`config.mk`:
```
export PLATFORM = asap7
export DESIGN_NAME = seq_divider
export DESIGN_NICKNAME = d
export VERILOG_FILES = /design/src/rtl/seq_divider.sv
export SDC_FILE = /design/constraint.sdc
export NUM_CORES = 1
export LEC_CHECK = 0
export BUFFER_PORTS_ARGS = -buffer_cell BUFx2_ASAP7_75t_R
export CORE_ASPECT_RATIO = 1.25
export CORE_UTILIZATION = 55
export CORNER = TC
export DETAILED_ROUTE_END_ITERATION = 6
export GPL_TIMING_DRIVEN = 0
export PLACE_DENSITY = 0.78
export SETUP_SLACK_MARGIN = 10.0
export SLEW_MARGIN = 20
export SYNTH_ARGS = -nofsm -noshare
export SYNTH_HDL_FRONTEND = slang
export SYNTH_SLANG_ARGS = --single-unit
```
`constraint.sdc`:
```
# times in ps, capacitances in fF
create_clock -name clk -period 530 [get_ports clk]
set_input_delay 106 -clock clk [delete_from_list [all_inputs] [get_ports clk]]
set_output_delay 106 -clock clk [all_outputs]
set_load 0.5 [all_outputs]
```
`src/rtl/seq_divider.sv`:
```
// Iterative restoring divider: one quotient bit per clock,
// valid/ready handshake on both operand and result sides.
module seq_divider #(
  parameter int DIVIDEND_W = 16,
  parameter int DIVISOR_W  = 8
) (
  input  logic                  clk,
  input  logic                  rst,
  input  logic                  in_valid,
  output logic                  in_ready,
  input  logic [DIVIDEND_W-1:0] dividend,
  input  logic [DIVISOR_W-1:0]  divisor,
  output logic                  out_valid,
  input  logic                  out_ready,
  output logic [DIVIDEND_W-1:0] quotient,
  output logic [DIVISOR_W-1:0]  remainder,
  output logic                  div_by_zero
);

  localparam int CW = $clog2(DIVIDEND_W + 1);

  typedef enum logic [1:0] {
    IDLE,
    BUSY,
    DONE
  } state_t;

  state_t                  state_q;
  logic [CW-1:0]           cnt_q;
  logic [DIVISOR_W-1:0]    prem_q;
  logic [DIVIDEND_W-1:0]   qreg_q;
  logic [DIVISOR_W-1:0]    dsr_q;
  logic [DIVIDEND_W-1:0]   quotient_q;
  logic [DIVISOR_W-1:0]    remainder_q;
  logic                    dbz_q;

  logic [DIVISOR_W:0]      shift_d;
  logic [DIVISOR_W:0]      diff_d;
  logic                    ge_d;
  logic [DIVISOR_W-1:0]    prem_d;
  logic [DIVIDEND_W-1:0]   qreg_d;

  // The held remainder is always < divisor, so only the
  // shifted working value needs the extra bit.
  always_comb begin
    shift_d = {prem_q, qreg_q[DIVIDEND_W-1]};
    diff_d  = shift_d - {1'b0, dsr_q};
    ge_d    = shift_d >= {1'b0, dsr_q};
    prem_d  = ge_d ? diff_d[DIVISOR_W-1:0]
                   : shift_d[DIVISOR_W-1:0];
    qreg_d  = {qreg_q[DIVIDEND_W-2:0], ge_d};
  end

  always_ff @(posedge clk) begin
    if (rst) begin
      state_q     <= IDLE;
      cnt_q       <= '0;
      prem_q      <= '0;
      qreg_q      <= '0;
      dsr_q       <= '0;
      quotient_q  <= '0;
      remainder_q <= '0;
      dbz_q       <= 1'b0;
    end else begin
      unique case (state_q)
        IDLE: begin
          if (in_valid) begin
            if (divisor != '0) begin
              state_q <= BUSY;
              cnt_q   <= CW'(DIVIDEND_W);
              prem_q  <= '0;
              qreg_q  <= dividend;
              dsr_q   <= divisor;
            end else begin
              state_q     <= DONE;
              quotient_q  <= '1;
              remainder_q <= dividend[DIVISOR_W-1:0];
              dbz_q       <= 1'b1;
            end
          end
        end
        BUSY: begin
          prem_q <= prem_d;
          qreg_q <= qreg_d;
          cnt_q  <= cnt_q - CW'(1);
          if (cnt_q == CW'(1)) begin
            state_q     <= DONE;
            quotient_q  <= qreg_d;
            remainder_q <= prem_d;
            dbz_q       <= 1'b0;
          end
        end
        DONE: begin
          if (out_ready) state_q <= IDLE;
        end
        default: state_q <= IDLE;
      endcase
    end
  end

  assign in_ready    = (state_q == IDLE);
  assign out_valid   = (state_q == DONE);
  assign quotient    = quotient_q;
  assign remainder   = remainder_q;
  assign div_by_zero = dbz_q;

endmodule

```
# Yosys cells after proc, flatten, opt, wreduce, memory -nomap -nowiden
# Index checks and enable logic that the tools add are counted.
# totals
inputBits,28
ff_bits,64
wordCells,53
# classes
n_addsub,2
reduce_logical,7
muxes,27
order_cmp,1
eq_ne,8
# ops
operator,n
2-to-1 mux 16 bit,5
one-hot mux 16 bit (2 select lines),2
2-to-1 mux 8 bit,6
one-hot mux 8 bit (2 select lines),2
2-to-1 mux 5 bit,2
one-hot mux 5 bit (2 select lines),1
greater-or-equal comparator 9 x 8 -> 1 bit,1
AND reduction 3 bit,3
2-to-1 mux 2 bit,4
nonzero test 8 bit,1
subtractor 8 bit,1
"!= test 2 bit, second input constant",3
one-hot mux 2 bit (3 select lines),1
"== test 5 x 1 -> 1 bit, second input constant",1
"subtractor 5 x 1 -> 5 bit, second input constant",1
"!= test 2 x 1 -> 1 bit, second input constant",2
AND reduction 4 bit,1
2-to-1 mux 1 bit,3
"== test 2 x 1 -> 1 bit, second input constant",1
"== test 2 bit, second input constant",1
logical NOT 2 bit,1
one-hot mux 1 bit (2 select lines),1
nonzero test 2 bit,1

# Logic depth before layout (Yosys ltp)
# Gate-level depths: netlist of run 1.
# depth
word_depth,4
mapped_depth,9
depth_no_buf,9

# Worst setup path after synthesis of run 1
# Ideal clock, no wire load.
# synth_path
path_type,input port to flip-flop
start,input divisor[6]
end,register prem_q[5]
t_arrival_ps,350.0
path_buffers,2
path_slack_ps,161.1
setup_ps,18.9
path_stages,7
required_ps,511.1
cell_sequence,OR4x1 -> OR5x1 -> AND2x2 -> OAI21x1 -> BUFx2 -> BUFx2 -> OA21x2
# synth_between
elab_chain_cells,3
# synth_rtl
element,line,source
"start, declared",12,"input logic [DIVISOR_W-1:0] divisor,"
nonzero test 8 bit,68,if (divisor != '0) begin
!= test 2 x 1 -> 1 bit (no line),-,
AND reduction 3 bit (no line),-,
"end signal, assigned",83,prem_q <= prem_d;
"end, declared",30,logic [DIVISOR_W-1:0] prem_q;
# Every way passes these cells.
# A chain may end at the register's enable or synchronous reset.

# Final worst setup path of run 1
# layout_path
start,register dsr_q[5]
end,register prem_q[0]
# layout_between
elab_chain_cells,3
# layout_rtl
element,line,source
"start, declared",32,logic [DIVISOR_W-1:0] dsr_q;
"start signal, assigned",73,dsr_q <= divisor;
greater-or-equal comparator 9 x 8 -> 1 bit,48,"ge_d = shift_d >= {1'b0, dsr_q};"
2-to-1 mux 8 bit,49,prem_d = ge_d ? diff_d[DIVISOR_W-1:0]
one-hot mux 8 bit (2 select lines),65,unique case (state_q)
# Every way passes these cells.

==> impl_metrics.py, run 1 <==
metrics = {
    "run_status": {
        "status": "complete, no violations",
    },
    "synthesis": {
        "ys_warn_count": 1,
        "synth_nets": 410,
        "yosysSeqAreaShare": 0.378,
        "ys_ff_latch": 64,
        "synth_area_per_cell_sq_um": 0.130,
        "synthCells": 381,
        "syn_area_sq_um": 49.4,
        "ys_types": 34,
    },
    "route": {
        "routed_wl_um": 978,
        "drc": 0,
        "vias": 3645,
        "drt-pass1-iter-count": 4,
        "drt_iter0_markers": 75,
        "postRouteAntennaNets": 0,
        "avgRoutedWirePerCell_um": 1.86,
        "via_per_inst": 6.94,
    },
    "critical_path": {
        "worst-r2r-setup-slack_ps": 148,
        "startpoint_type": "flop",
        "cp_data_required_time_ps": 581,
        "path_class": "reg2reg",
        "cp_max_fo": 10,
        "cp.arrival_ps": 433,
        "cp-end-kind": "flop",
    },
    "power": {
        "seq_power_share": 0.452,
        "p_per_area_nw_per_um2": 6750,
        "vdd_drop_max_v": 0.00167,
        "p_clk_frac": 0.225,
        "switching_share": 0.318,
        "power.internal_w": 0.000261,
        "leakagePower_nw": 47.3,
        "p_sw_w": 0.000122,
        "combPwrFrac": 0.323,
    },
    "clock_network": {
        "cts_buffer_depth": 2,
        "cts_sinks": 64,
        "h-tree-depth": 3,
        "cts_setup_buffers": 0,
        "clkSlewWorstSetupHoldPaths_ps": 33,
        "cts_tree": "done",
        "numCtsBuffers": 9,
        "ctsRootBufferMaster": "BUFx2",
        "post_cts_resized": 0,
        "clk_latency_ps": 64,
        "hold_buffers": 0,
    },
    "sta": {
        "rsz0062_at_grt": "false",
        "tightestPinTransition_ps": 82.1,
        "fin_crit_sh": 0.721,
        "tns_ps": 0,
        "setup_viol": 0,
        "relSlewSlack": 0.743,
        "holdWs_ps": 55.7,
        "clock_skew_ps": 5.86,
        "layout_min_cycle_time_ps": 382,
        "hold_viol": 0,
        "timing_max_transition_violations_final": 0,
        "fmax_mhz": 2620,
    },
    "finish": {
        "final_nets": 474,
        "seqCellArea_sq_um": 18.7,
        "multi_input_area_sq_um": 26.1,
        "areaGrowthSynthToFinish_pct": 15.0,
        "post_route_cells_drive_above_1_share": 0.452,
        "n_fill_cell": 455,
        "insertedDiodeCount": 0,
    },
    "floorplan": {
        "fp.dieW_um": 10.5,
        "die_height_um": 12.6,
        "dieArea_sq_um": 132,
        "ios": 55,
        "start_util": 0.572,
        "core_sq_um": 86.4,
        "std_cell_rows": 38,
    },
    "global_routing": {
        "grt_pass1_vias": 3385,
        "grt_pass1_wl_um": 1610,
        "grt.overflow.total": 0,
        "grt_max_degree": 11,
        "grtUsageTotal": 0.0943,
    },
    "placement": {
        "numPortBuffers": 53,
        "gp_congestion": 0.578,
        "dpl.hpwl_um": 749,
    },
    "hold_path": {
        "min_path_type": "reg2reg",
    },
    "flow_run": {
        "cap_viol_max_count": 0,
    },
}
-- registers in the layout (all words and copies together), names as in the netlist --
name and cells:
state_q 2, cnt_q 5, qreg_q 16, dsr_q 8
remainder 8, quotient 16, prem_q 8, div_by_zero 1
-- critical path, cell delays in order, from the launching register on --
cell and delay [ps]:
DFFHQNx1 74, XOR2x2 40, OR3x2 48, OR5x1 44, OA211x2 39, BUFx6f 21, OAI21x1 23, AND4x1 46
OA31x2 31
-- final cells by class --
class | instances | share of cell area
buffer | 24 | 0.0321
clock buffer | 13 | 0.0205
clock inverter | 2 | 0.00257
inverter | 65 | 0.0501
multi-input combinational | 228 | 0.459
sequential | 64 | 0.329
tap | 76 | 0.0390
timing repair buffer | 53 | 0.0680
-- final timing paths --
path                               start  depth (start not counted)                     end
hold reg to reg   qreg_q[7]$_SDFFE_PP0P_                          1  qreg_q[7]$_SDFFE_PP0P_
setup reg to reg   dsr_q[5]$_SDFFE_PP0P_                          8  prem_q[0]$_SDFFE_PP0P_
setup / recovery   dsr_q[5]$_SDFFE_PP0P_                          8  prem_q[0]$_SDFFE_PP0P_
hold / removal    qreg_q[7]$_SDFFE_PP0P_                          1  qreg_q[7]$_SDFFE_PP0P_
-- layer usage --
metal | vias up | wire length [um] | global-route usage
M5 | 0 | 27 | 0.0312
M2 | 1946 | 370 | 0.213
M7 | - | 0 | 0
M4 | 33 | 99 | 0.0296
M1 | 1458 | - | -
M3 | 208 | 480 | 0.187
M6 | 0 | 0 | 0
-- through the flow --
step	util	power [W]	area, sq um	setup slack, ps	cells
global route	0.657	0.000396	56.8	138	525
finish	0.657	0.000383	56.8	148	525
global placement	0.642	0.000302	55.5	119	510
floorplan	-	0.000282	49.4	161	381
CTS	0.657	0.000383	56.8	150	525
detailed placement	0.642	0.000303	55.5	116	510
-- placed cells by master (no fill, tap or decap), types with 3 or more instances in the layout --
master	n
OR2x2	6
XNOR2x2	6
INVx1	65
AO221x1	9
AO21x1	15
NAND2x1	20
AND2x2	13
XOR2x2	9
AOI21x1	10
AO32x1	3
AO22x1	7
OR3x1	19
AND3x1	7
BUFx2	86
AOI211x1	11
NOR2x1	3
OA21x2	24
OA211x2	47
DFFHQNx1	64
-- synth_stat cells --
cell	number	share of area
AO22x1	7	0.019
AND3x1	7	0.012
FAx1	1	0.0041
BUFx2	23	0.034
OA31x2	2	0.0089
NAND2x1	20	0.035
AOI211x1	11	0.039
AO21x1	15	0.027
AND5x1	1	0.0024
OA21x2	24	0.050
AND2x2	13	0.023
DFFHQNx1	64	0.38
AOI21x1	10	0.024
XNOR2x2	6	0.019
NAND3x1	1	0.0032
OR2x2	6	0.011
BUFx6f	1	0.0030
AO221x1	9	0.027
OA211x2	47	0.11
AOI221x1	1	0.0041
OR4x1	1	0.0021
OA22x2	1	0.0030
AOI22x1	2	0.0059
MAJx2	1	0.0027
AO31x2	1	0.0047
NOR2x1	3	0.0053
OR3x2	1	0.0021
XOR2x2	9	0.029
OR3x1	19	0.034
AO32x1	3	0.0071
AND4x1	2	0.0041
OR5x1	2	0.0047
OAI21x1	2	0.0047
INVx1	65	0.058
-- power groups by stage --
stage          clock network (W)  registers (W)  logic, W
3_3_place_gp                   0       0.000179  0.000123
2_1_floorplan                  0       0.000178  0.000104
3_5_place_dp                   0       0.000179  0.000123
5_1_grt                0.0000920       0.000174  0.000130
6_report               0.0000862       0.000173  0.000124
4_1_cts                0.0000863       0.000173  0.000124
-- kinds of logic after synthesis --
family                     after synthesis  synth area share
adders and majority gates                2           0.00679
xor gates and xnor gates                15            0.0487
buffers and inverters                   89            0.0945
and+or+nand+nor                         76             0.139
DFF                                     64             0.378
AOI/OAI and AO/OA                      135             0.333
(Power assumes the default switching activity.)
==> inputs of run 2 (changes only) <==
--- a/config.mk
+++ b/config.mk
@@ -7,7 +7,7 @@
 export LEC_CHECK = 0
 export BUFFER_PORTS_ARGS = -buffer_cell BUFx2_ASAP7_75t_R
 export CORE_ASPECT_RATIO = 1.25
-export CORE_UTILIZATION = 55
+export CORE_UTILIZATION = 52
 export CORNER = TC
 export DETAILED_ROUTE_END_ITERATION = 6
 export GPL_TIMING_DRIVEN = 0
==> constraint.sdc (replaced) <==
# times in ps, capacitances in fF
create_clock -name clk -period 320 [get_ports clk]
set_input_delay 64 -clock clk [delete_from_list [all_inputs] [get_ports clk]]
set_output_delay 64 -clock clk [all_outputs]
set_load 0.5 [all_outputs]
==> run 2 against run 1 <==
Compared with the run above:
- largest power group unchanged
- cell count is 2.5% higher
- final area is 2.3% higher
- critical endpoint is now prem_q[6]$_SDFFE_PP0P_
- the flow now finishes with violations (setup timing)
- clock skew is 2.1 ps lower
- largest cell class unchanged
==> impl_metrics.py, run 2 (synthesis gave the netlist of run 1 again) <==
metrics = {
    "critical_path": {
        "cp.arrival_ps": 392,
        "path_class": "reg2reg",
        "cp_data_required_time_ps": 369,
        "startpoint_type": "flop",
        "cp-end-kind": "flop",
        "cp_max_fo": 8,
    },
    "global_routing": {
        "grtUsageTotal": 0.0932,
        "grt_max_degree": 11,
        "grt_pass1_vias": 3466,
        "grt_pass1_wl_um": 1630,
        "grt.overflow.total": 0,
    },
    "clock_network": {
        "cts_sinks": 64,
        "hold_buffers": 0,
        "ctsRootBufferMaster": "BUFx4",
        "cts_buffer_depth": 2,
        "clk_latency_ps": 62,
        "post_cts_resized": 0,
        "numCtsBuffers": 9,
        "h-tree-depth": 3,
        "clkSlewWorstSetupHoldPaths_ps": 21,
        "cts_tree": "done",
    },
    "placement": {
        "preCtsSetupSlack_ps": -56.8,
        "dpl.hpwl_um": 750,
        "numPortBuffers": 53,
        "place_area_sq_um": 55.6,
        "gp_congestion": 0.568,
    },
    "floorplan": {
        "die_height_um": 12.9,
        "dieArea_sq_um": 138,
        "core_sq_um": 93.3,
        "fp.dieW_um": 10.7,
        "std_cell_rows": 40,
        "start_util": 0.529,
        "ios": 55,
    },
    "sta": {
        "rsz0062_at_grt": "true",
        "setup_ws_ps": -23.0,
        "hold_viol": 0,
        "fmax_mhz": 2920,
        "setup_viol": 17,
        "fin_crit_sh": 1.07,
        "relSlewSlack": 0.770,
        "clock_skew_ps": 3.80,
        "timing_max_transition_violations_final": 0,
        "layout_min_cycle_time_ps": 343,
        "holdWs_ps": 27.4,
        "tightestPinTransition_ps": 73.7,
    },
    "route": {
        "postRouteAntennaNets": 0,
        "avgRoutedWirePerCell_um": 1.88,
        "drc": 0,
        "via_per_inst": 6.88,
        "vias": 3702,
        "routed_wl_um": 1010,
        "drt_iter0_markers": 69,
        "drt-pass1-iter-count": 2,
    },
    "finish": {
        "insertedDiodeCount": 0,
        "post_route_cells_drive_above_1_share": 0.463,
        "areaGrowthSynthToFinish_pct": 17.6,
        "fin_area_sq_um": 58.1,
        "final_nets": 482,
        "final_util": 0.623,
        "layout_commonest_cell": "BUFx2",
        "n_fill_cell": 528,
        "layout_common_cells": "76 x BUFx2, 65 x INVx1, 64 x DFFHQNx1, 47 x OA211x2, 24 x OA21x2",
    },
    "flow_run": {
        "cap_viol_max_count": 0,
    },
    "run_status": {
        "failed_checks": "setup timing",
        "status": "complete, but fails checks",
    },
    "power": {
        "p_per_area_nw_per_um2": 11800,
        "vdd_drop_max_v": 0.00364,
        "leakagePower_nw": 49.1,
    },
    "hold_path": {
        "min_path_type": "in2reg",
    },
}
[run 2: cell types whose count changed in the layout (fill, tap and decap cells not counted), sizes merged]
cell	previous run	this run
BUF	90	100
INV	67	66
[run 2: worst max-delay path, stage by stage, from the launching register on]
cell      delay (ps)
DFFHQNx1          65
XOR2x2            34
OR3x2             38
OR5x1             40
OA211x2           39
BUFx6f            21
OAI21x1           15
BUFx6f            28
AO21x1            22
AO32x1            27
[run 2: worst paths after layout]
| check | startpoint | to | slack [ps] | cells past startpoint |
|---|---|---|---|---|
| worst max-delay path | prem_q[5]$_SDFFE_PP0P_ | prem_q[6]$_SDFFE_PP0P_ | -23 | 9 |
| worst min-delay path | out_ready | state_q[1]$_SDFFE_PP0P_ | 27 | 3 |
| worst max register to register | prem_q[5]$_SDFFE_PP0P_ | prem_q[6]$_SDFFE_PP0P_ | -23 | 9 |
| worst min register to register | qreg_q[6]$_SDFFE_PP0P_ | qreg_q[6]$_SDFFE_PP0P_ | 56 | 1 |
[run 2: repair_timing]
item	CTS	global route
setup endpoints to repair	18	18
setup buffers	7	1
pin swaps	11	2
[run 2: metrics by stage]
step	instances	setup TNS [ps]	total power (W)
floorplan	381	-278	0.000466
global placement	514	-985	0.000499
detailed placement	514	-1078	0.000501
CTS	537	-219	0.000684
global route	538	-327	0.000704
finish	538	-251	0.000684
[run 2: per-layer routing]
layer / track usage / vias to the layer above / routed length [um]
M4: 0.0289 / 30 / 94
M3: 0.193 / 186 / 504
M1: - / 1476 / -
M5: 0.0295 / 0 / 28
M6: 0 / 0 / 0
M2: 0.202 / 2010 / 383
M7: 0 / - / 0
[run 2: final cells by class]
class,count,area [sq um],area share
Sequential cell,64,18.7,0.321
Multi-Input combinational cell,228,26.1,0.449
Tap cell,80,2.33,0.0402
Timing Repair Buffer,61,4.62,0.0795
Buffer,24,1.84,0.0316
Inverter,65,2.84,0.0489
Clock buffer,15,1.66,0.0286
Clock inverter,1,0.0729,0.00125
[run 2: power by group]
| group | switching [W] | internal, W | total (W) |
|---|---|---|---|
| logic | 0.000104 | 0.000117 | 0.000221 |
| registers | 0.0000170 | 0.000270 | 0.000287 |
| clock network | 0.0000858 | 0.0000903 | 0.000176 |
| total | 0.000207 | 0.000478 | 0.000684 |
